**src/rtl/light_phase_sequencer.sv**
```systemverilog
// Traffic-light phase sequencer: IDLE -> GREEN -> YELLOW -> RED -> GREEN on one-second ticks.
// Drives the countdown value, the active-low RGB colour code and single-cycle
// phase-done / request-acknowledge pulses. All outputs are registered.
module light_phase_sequencer #(
  parameter int unsigned GREEN_TIME  = 20,
  parameter int unsigned YELLOW_TIME = 4,
  parameter int unsigned RED_TIME    = 15,
  parameter int unsigned REQ_CUT     = 5
) (
  input  logic       ClockIn,
  input  logic       Resetn,
  input  logic       Tick,
  input  logic       Start,
  input  logic       Stop,
  input  logic       Req,
  output logic [4:0] Count,
  output logic       CountEn,
  output logic [2:0] Colour,
  output logic [1:0] Phase,
  output logic       PhaseDone,
  output logic       ReqAck
);

  typedef enum logic [1:0] {
    PhIdle   = 2'b00,
    PhGreen  = 2'b01,
    PhYellow = 2'b10,
    PhRed    = 2'b11
  } phase_e;

  localparam logic [4:0] LdGreen  = 5'(GREEN_TIME);
  localparam logic [4:0] LdYellow = 5'(YELLOW_TIME);
  localparam logic [4:0] LdRed    = 5'(RED_TIME);
  localparam logic [4:0] LdCut    = 5'(REQ_CUT);

  localparam logic [2:0] ColGreen  = 3'b101;
  localparam logic [2:0] ColYellow = 3'b001;
  localparam logic [2:0] ColRed    = 3'b011;
  localparam logic [2:0] ColOff    = 3'b111;

  phase_e     r_phase;
  logic [4:0] r_count;
  logic       r_count_en;
  logic [2:0] r_colour;
  logic       r_phase_done;
  logic       r_req_ack;
  logic       r_req_pending;
  // Set when a pending request has lived through a GREEN phase; only such a request is
  // served at the YELLOW->RED edge. A request first raised in YELLOW waits for the next cycle.
  logic       r_req_armed;

  // Phase FSM with registered outputs; Stop > Start > request cut > Tick.
  always_ff @(posedge ClockIn or negedge Resetn) begin
    if (!Resetn) begin
      r_phase       <= PhIdle;
      r_count       <= 5'd0;
      r_count_en    <= 1'b0;
      r_colour      <= ColOff;
      r_phase_done  <= 1'b0;
      r_req_ack     <= 1'b0;
      r_req_pending <= 1'b0;
      r_req_armed   <= 1'b0;
    end else begin
      r_phase_done <= 1'b0;
      r_req_ack    <= 1'b0;
      if (Stop) begin
        r_phase       <= PhIdle;
        r_count       <= 5'd0;
        r_count_en    <= 1'b0;
        r_colour      <= ColOff;
        r_req_pending <= 1'b0;
        r_req_armed   <= 1'b0;
      end else if (r_phase == PhIdle) begin
        if (Start) begin
          r_phase    <= PhGreen;
          r_count    <= LdGreen;
          r_count_en <= 1'b1;
          r_colour   <= ColGreen;
        end
      end else begin
        if (Req) begin
          r_req_pending <= 1'b1;
        end
        if (r_phase == PhGreen && r_req_pending && r_count > LdCut) begin
          // The cut wins over a simultaneous Tick.
          r_count <= LdCut;
        end else if (Tick) begin
          if (r_count > 5'd1) begin
            r_count <= r_count - 5'd1;
          end else begin
            r_phase_done <= 1'b1;
            case (r_phase)
              PhGreen: begin
                r_phase     <= PhYellow;
                r_count     <= LdYellow;
                r_colour    <= ColYellow;
                r_req_armed <= r_req_pending | Req;
              end
              PhYellow: begin
                r_phase  <= PhRed;
                r_count  <= LdRed;
                r_colour <= ColRed;
                if (r_req_armed) begin
                  // Overrides any Req seen this cycle: it belongs to the request being served.
                  r_req_pending <= 1'b0;
                  r_req_armed   <= 1'b0;
                  r_req_ack     <= 1'b1;
                end
              end
              PhRed: begin
                r_phase  <= PhGreen;
                r_count  <= LdGreen;
                r_colour <= ColGreen;
              end
              default: begin
                r_phase <= PhIdle;
              end
            endcase
          end
        end
      end
    end
  end

  // Outputs straight from the state registers.
  always_comb begin
    Phase     = r_phase;
    Count     = r_count;
    CountEn   = r_count_en;
    Colour    = r_colour;
    PhaseDone = r_phase_done;
    ReqAck    = r_req_ack;
  end

endmodule

```
**config.mk**
```make
export PLATFORM = asap7
export DESIGN_NAME = light_phase_sequencer
export DESIGN_NICKNAME = d
export VERILOG_FILES = /design/src/rtl/light_phase_sequencer.sv
export SDC_FILE = /design/constraint.sdc
export NUM_CORES = 1
export LEC_CHECK = 0
export BUFFER_PORTS_ARGS = -buffer_cell BUFx2_ASAP7_75t_R
export CAP_MARGIN = 15
export CORE_ASPECT_RATIO = 0.75
export CORE_MARGIN = 1
export CORE_UTILIZATION = 40
export CORNER = TC
export CTS_CLUSTER_SIZE = 28
export DETAILED_ROUTE_END_ITERATION = 8
export PLACE_DENSITY = 0.7
export SLEW_MARGIN = 30
export SYNTH_ARGS = -nofsm -noshare
export SYNTH_HDL_FRONTEND = slang
export SYNTH_SLANG_ARGS = --single-unit
```
**constraint.sdc**
```tcl
# times in ps, capacitances in fF
create_clock -name ClockIn -period 320 [get_ports ClockIn]
set_input_delay 0 -clock ClockIn [delete_from_list [all_inputs] [get_ports ClockIn]]
set_output_delay 0 -clock ClockIn [all_outputs]
set_load 0.5 [all_outputs]
```
==> results of run 1 <==
layer usage:
| layer | vias up | share of wire | track usage | wire length (um) |
|---|---|---|---|---|
| M2 | 554 | 0.39 | 0.118 | 94 |
| M7 | - | 0 | 0 | 0 |
| M5 | 0 | 0.049 | 0.0258 | 12 |
| M4 | 15 | 0.074 | 0.0267 | 18 |
| M1 | 391 | - | - | - |
| M3 | 49 | 0.48 | 0.0980 | 116 |
| M6 | 0 | 0 | 0 | 0 |
kinds of logic after synthesis:
| group | count (synthesis) | synth area share |
|---|---|---|
| simple gates | 30 | 0.217 |
| other cells | 1 | 0.00328 |
| flops | 14 | 0.398 |
| compound gates | 27 | 0.255 |
| buf+inv | 23 | 0.103 |
| xor+xnor | 2 | 0.0241 |
layout make-up:
type	count	area, um2
clock buffer	4	0.394
multi-input combinational	59	6.60
tap	36	1.05
inverter	16	0.744
timing repair buffer	27	2.03
sequential	14	5.31
fill	175	15.2
tie	15	0.656
how the worst max path moves through the flow:
stage,startpoint,endpoint,slack [ps],depth (start not counted)
floorplan,Count[2],Count[0],59,5
CTS,Count[4],Count[1],38,4
global route,Count[4],Count[1],31,4
global placement,Count[4],Count[0],44,4
detailed placement,Count[4],Count[0],40,4
finish,Count[4],Count[1],36,4
where the power goes:
part           total, mW  switching (mW)  internal (mW)
registers         0.0874          0.0195         0.0679
clock network     0.0368          0.0167         0.0200
logic              0.179          0.0868         0.0926
total              0.304           0.123          0.181
worst max-delay path, delay by kind of cell (launching register included):
kind,cells,cell delay (ps)
compound gates,3,134
flops,1,76
simple gates,1,67
cells in the final DEF, fill, tap and decap left out, drive strengths merged:
| cell | netlist | layout |
|---|---|---|
| AND2 | 4 | 4 |
| AND3 | 5 | 5 |
| AND4 | 4 | 4 |
| AO21 | 5 | 5 |
| AO221 | 2 | 2 |
| AO31 | 2 | 2 |
| AO32 | 2 | 2 |
| AOI21 | 1 | 1 |
| AOI221 | 1 | 1 |
| BUF | 7 | 31 |
| DFFASRHQN | 14 | 14 |
| INV | 16 | 16 |
| NAND2 | 7 | 7 |
| NAND3 | 1 | 1 |
| NOR2 | 5 | 5 |
| OA21 | 4 | 4 |
| OA211 | 6 | 6 |
| OAI21 | 2 | 2 |
| OAI22 | 2 | 2 |
| OR2 | 2 | 2 |
| OR3 | 1 | 1 |
| OR4 | 1 | 1 |
| TIEHI | 1 | 15 |
| XNOR2 | 1 | 1 |
| XOR2 | 1 | 1 |
metrics by stage:
stage,instance area (um2),setup slack [ps],util
CTS,16.8,37.9,0.524
detailed placement,16.0,40.3,0.498
finish,16.8,35.8,0.524
global route,16.8,31.0,0.524
floorplan,13.9,59.0,-
global placement,16.0,44.2,0.498
sequential cells by signal, summed over array words and instances (netlist names):
name / count
Colour: 2
Count: 5
CountEn: 1
Phase: 2
PhaseDone: 1
ReqAck: 1
r_req_armed: 1
r_req_pending: 1
what timing repair did:
action / in CTS / in global routing
setup buffers: 0 / 0
endpoints found under the hold margin: 20 / 0
hold buffers: 6 / 0
==> impl_metrics.py, run 1 <==
metrics = {
    "timing": {
        "worstMarginPinSlew_ps": 79.2,
        "finalClockSkew_ps": 4.00,
        "slew_violations": 0,
        "setup_viol": 0,
        "hold_slack_ps": 1.72,
        "clock.fmax_mhz": 3520,
        "rsz0062_at_grt": "no",
        "fin_crit_ps": 284,
        "tns_ps": 0,
        "timing.final.crit_share": 0.888,
        "hold_viol_final": 0,
        "relSlewSlack": 0.752,
    },
    "clock_tree": {
        "clockBufferDepth": 2,
        "clock_latency_ps": 43,
        "cts_tree": "built",
        "cts_sinks": 14,
        "clkTransAtPathRegs_ps": 27,
        "cts_buffers": 3,
        "clockRootBuffer": "BUFx2",
        "cts_resized": 0,
        "htree_levels": 1,
    },
    "logic_synthesis": {
        "syn-cell-area_um2": 13.3,
        "ys_types": 32,
        "synth_top_cell_area_share": 0.398,
        "yosysSeqAreaShare": 0.398,
        "synthTopCellsByArea": "DFFASRHQNx1, OA211x2, INVx1",
        "ys_top_cells_by_count": "INVx1, DFFASRHQNx1, NAND2x1",
        "yosysWarnings": 1,
        "synth.most_common_cell": "INVx1",
        "syn_avg_cell_area_um2": 0.137,
        "synth_area_leader_cell": "DFFASRHQNx1",
        "synth_flop_cell": "DFFASRHQNx1",
        "ys_seq_elements": 14,
        "syn_inst": 97,
        "async_flop_share": 1.00,
    },
    "final_layout": {
        "final_layout_size_suffix_gt1_frac": 0.407,
        "fin_cells": 171,
        "n_antenna_cell": 0,
        "area_delta_synth_final_pct": 25.9,
        "fin_nets": 142,
    },
    "route": {
        "drc": 0,
        "ant_nets": 0,
        "wl_per_cell_um": 1.42,
        "vias_per_cell": 5.90,
        "dr.first_iter.drc_count": 54,
        "vias": 1009,
        "routed_wl_um": 243,
        "firstDrtPassIters": 3,
    },
    "setup_path": {
        "path_class": "flip-flop to flip-flop",
        "critPathArrivalTime_ps": 322,
        "slowest_delay_ps": 76,
        "ff2ff_path_depth": 4,
        "cp_slowest_cell": "DFFASRHQNx1",
        "worst-r2r-setup-slack_ps": 36,
        "end_kind": "flip-flop",
        "r2r-start": "Count[4]",
        "startpoint_type": "flip-flop",
        "crit_required_ps": 358,
        "cp_max_fo": 11,
        "cpMostUsedCell": "OA211x2",
        "cp_cell_sequence": "OA211x2 > OR4x1 > OA211x2 > AO221x1",
        "r2r_end": "Count[1]",
    },
    "hold_path": {
        "min-delay-path-class": "input pin to asynchronous set/reset pin",
    },
    "die": {
        "die_y_um": 7.00,
        "io_pins": 19,
        "initial_core_util": 0.416,
        "dieWidth_um": 8.66,
        "fp.coreArea_um2": 32.0,
        "rows": 18,
        "fp.dieArea_um2": 60.6,
    },
    "grt": {
        "grt_use_total": 0.0543,
        "grt_pass1_vias": 932,
        "grt_pass1_wl_um": 410,
        "grt_max_degree": 15,
        "grt_overflow": 0,
    },
    "placed_design": {
        "place_congestion": 0.469,
        "dp_cells": 161,
        "dp.final_hpwl_um": 188,
        "io_buffers": 17,
    },
    "job": {
        "maxCapViolations": 0,
    },
    "pwr": {
        "p_total_mw": 0.304,
        "powerDensity_mw_per_mm2": 18100,
        "peakVddDrop_mv": 3.67,
        "leakage_nw": 11.1,
    },
    "run_status": {
        "status": "finished clean",
    },
}
No activity file was read; power rests on OpenSTA's default activity.
==> run 2: changes to the inputs <==
--- a/config.mk
+++ b/config.mk
@@ -9,11 +9,11 @@
 export CAP_MARGIN = 15
 export CORE_ASPECT_RATIO = 0.75
 export CORE_MARGIN = 1
-export CORE_UTILIZATION = 40
+export CORE_UTILIZATION = 25
 export CORNER = TC
 export CTS_CLUSTER_SIZE = 28
 export DETAILED_ROUTE_END_ITERATION = 8
-export PLACE_DENSITY = 0.7
+export PLACE_DENSITY = 0.52
 export SLEW_MARGIN = 30
 export SYNTH_ARGS = -nofsm -noshare
 export SYNTH_HDL_FRONTEND = slang
==> run 2 against run 1 <==
Net effect:
- first-iteration DRC count is 52% lower
- core utilization fell by 19 points
- die area is 43% higher
- sequential power down 0.5%
- critical path depth did not move
- largest cell class unchanged
- combinational power hardly changed
==> impl_metrics.py, run 2 (synthesized netlist as in run 1, its figures left out) <==
metrics = {
    "run_status": {
        "status": "finished clean",
    },
    "clock_tree": {
        "clock_latency_ps": 45,
        "cts_tree": "built",
        "cts_sinks": 14,
        "clockBufferDepth": 2,
        "cts_buffers": 3,
        "clkTransAtPathRegs_ps": 29,
        "postCtsSetupRepairBufs": 0,
        "htree_levels": 1,
        "clockRootBuffer": "BUFx2",
    },
    "timing": {
        "slew_violations": 0,
        "hold_viol_final": 0,
        "finalClockSkew_ps": 4.03,
        "clock.fmax_mhz": 3500,
        "worstMarginPinSlew_ps": 80.8,
        "setup_viol": 0,
        "timing.final.crit_share": 0.894,
        "rsz0062_at_grt": "no",
        "fin_crit_ps": 286,
        "tns_ps": 0,
        "setup_slack_ps": 34.1,
        "relSlewSlack": 0.748,
    },
    "placed_design": {
        "dp.final_hpwl_um": 212,
        "io_buffers": 17,
        "place_congestion": 0.545,
        "detailedPlace.worstSlack_ps": 37.0,
    },
    "setup_path": {
        "r2r-start": "Count[4]",
        "end_kind": "flip-flop",
        "path_class": "flip-flop to flip-flop",
        "ff2ff_path_depth": 4,
        "crit_required_ps": 360,
        "critPathArrivalTime_ps": 326,
        "cp_max_fo": 11,
        "r2r_end": "Count[1]",
        "worst-r2r-setup-slack_ps": 34,
        "startpoint_type": "flip-flop",
    },
    "hold_path": {
        "hold_path_depth": 4,
        "min-delay-path-class": "input pin to flip-flop",
        "hold_path_end": "Phase[0]",
        "hp-start": "Stop",
    },
    "grt": {
        "grt_pass1_wl_um": 464,
        "grt_max_degree": 15,
        "grt_overflow": 0,
        "grt_pass1_vias": 1015,
        "grt_use_total": 0.0422,
    },
    "route": {
        "routed_wl_um": 282,
        "vias_per_cell": 5.73,
        "dr.first_iter.drc_count": 26,
        "firstDrtPassIters": 4,
        "wl_per_cell_um": 1.55,
        "drc": 0,
        "ant_nets": 0,
        "vias": 1042,
    },
    "final_layout": {
        "multi_input_area_um2": 6.60,
        "final_layout_size_suffix_gt1_frac": 0.412,
        "final_common_cell": "BUFx2",
        "largest_reg_flops": 5,
        "num-fill-cells": 255,
        "fin_nets": 143,
        "seqCellArea_um2": 5.31,
        "layout_common_cells": "BUFx2, TIEHIx1, INVx1",
        "final_util": 0.330,
        "area_delta_synth_final_pct": 28.7,
        "n_antenna_cell": 0,
    },
    "job": {
        "maxCapViolations": 0,
    },
    "die": {
        "die_y_um": 8.32,
        "io_pins": 19,
        "rows": 23,
        "dieWidth_um": 10.4,
        "fp.dieArea_um2": 86.8,
        "initial_core_util": 0.256,
        "fp.coreArea_um2": 52.0,
    },
    "pwr": {
        "peakVddDrop_mv": 3.43,
        "leakage_nw": 11.2,
        "powerDensity_mw_per_mm2": 17900,
    },
}
run 2: layout make-up:
| type | instances | area share |
|---|---|---|
| clock buffers | 4 | 0.0230 |
| well taps | 46 | 0.0782 |
| flip-flops and latches | 14 | 0.310 |
| multi-input cells | 59 | 0.385 |
| inverters | 16 | 0.0434 |
| repair buffers | 28 | 0.122 |
| tie cells | 15 | 0.0383 |
run 2: power by group:
part	internal, mW	total [mW]	switching [mW]
logic	0.0927	0.182	0.0891
clock network	0.0201	0.0388	0.0187
registers	0.0678	0.0870	0.0191
run 2: critical path, stage by stage, from the launching register on:
cell	delay, ps
DFFASRHQNx1	77
OA211x2	46
OR4x1	68
OA211x2	57
AO221x1	31
run 2: worst max-delay path by stage:
stage | startpoint | endpoint | slack [ps] | cells after the start
6_report | Count[4] | Count[1] | 34 | 4
5_1_grt | Count[4] | Count[1] | 27 | 4
4_1_cts | Count[4] | Count[1] | 35 | 4
3_5_place_dp | Count[4] | Count[0] | 37 | 4
3_3_place_gp | Count[4] | Count[0] | 42 | 4
2_1_floorplan | Count[2] | Count[0] | 59 | 5
run 2: stage by stage:
step / area, um2 / hold slack, ps / instances / total power, mW
floorplan: 13.9 / -26.7 / 111 / 0.234
global placement: 16.2 / 10.1 / 171 / 0.269
detailed placement: 16.2 / 10.4 / 171 / 0.269
CTS: 17.1 / 1.04 / 182 / 0.309
global route: 17.1 / 0.567 / 182 / 0.321
finish: 17.1 / 1.73 / 182 / 0.308
run 2: per-layer routing:
metal | wire length (um) | track usage | up-vias | share of wire
M7 | 0 | 0 | - | 0
M4 | 25 | 0.0223 | 10 | 0.089
M3 | 130 | 0.0836 | 58 | 0.46
M2 | 118 | 0.0917 | 581 | 0.42
M1 | - | - | 393 | -
M6 | 0 | 0 | 0 | 0
M5 | 6 | 0.00754 | 0 | 0.021
run 2: timing repair:
| action | CTS | global route |
|---|---|---|
| hold endpoints to repair | 20 | 0 |
| hold buffers | 7 | 0 |
| gates resized for setup | 0 | 0 |
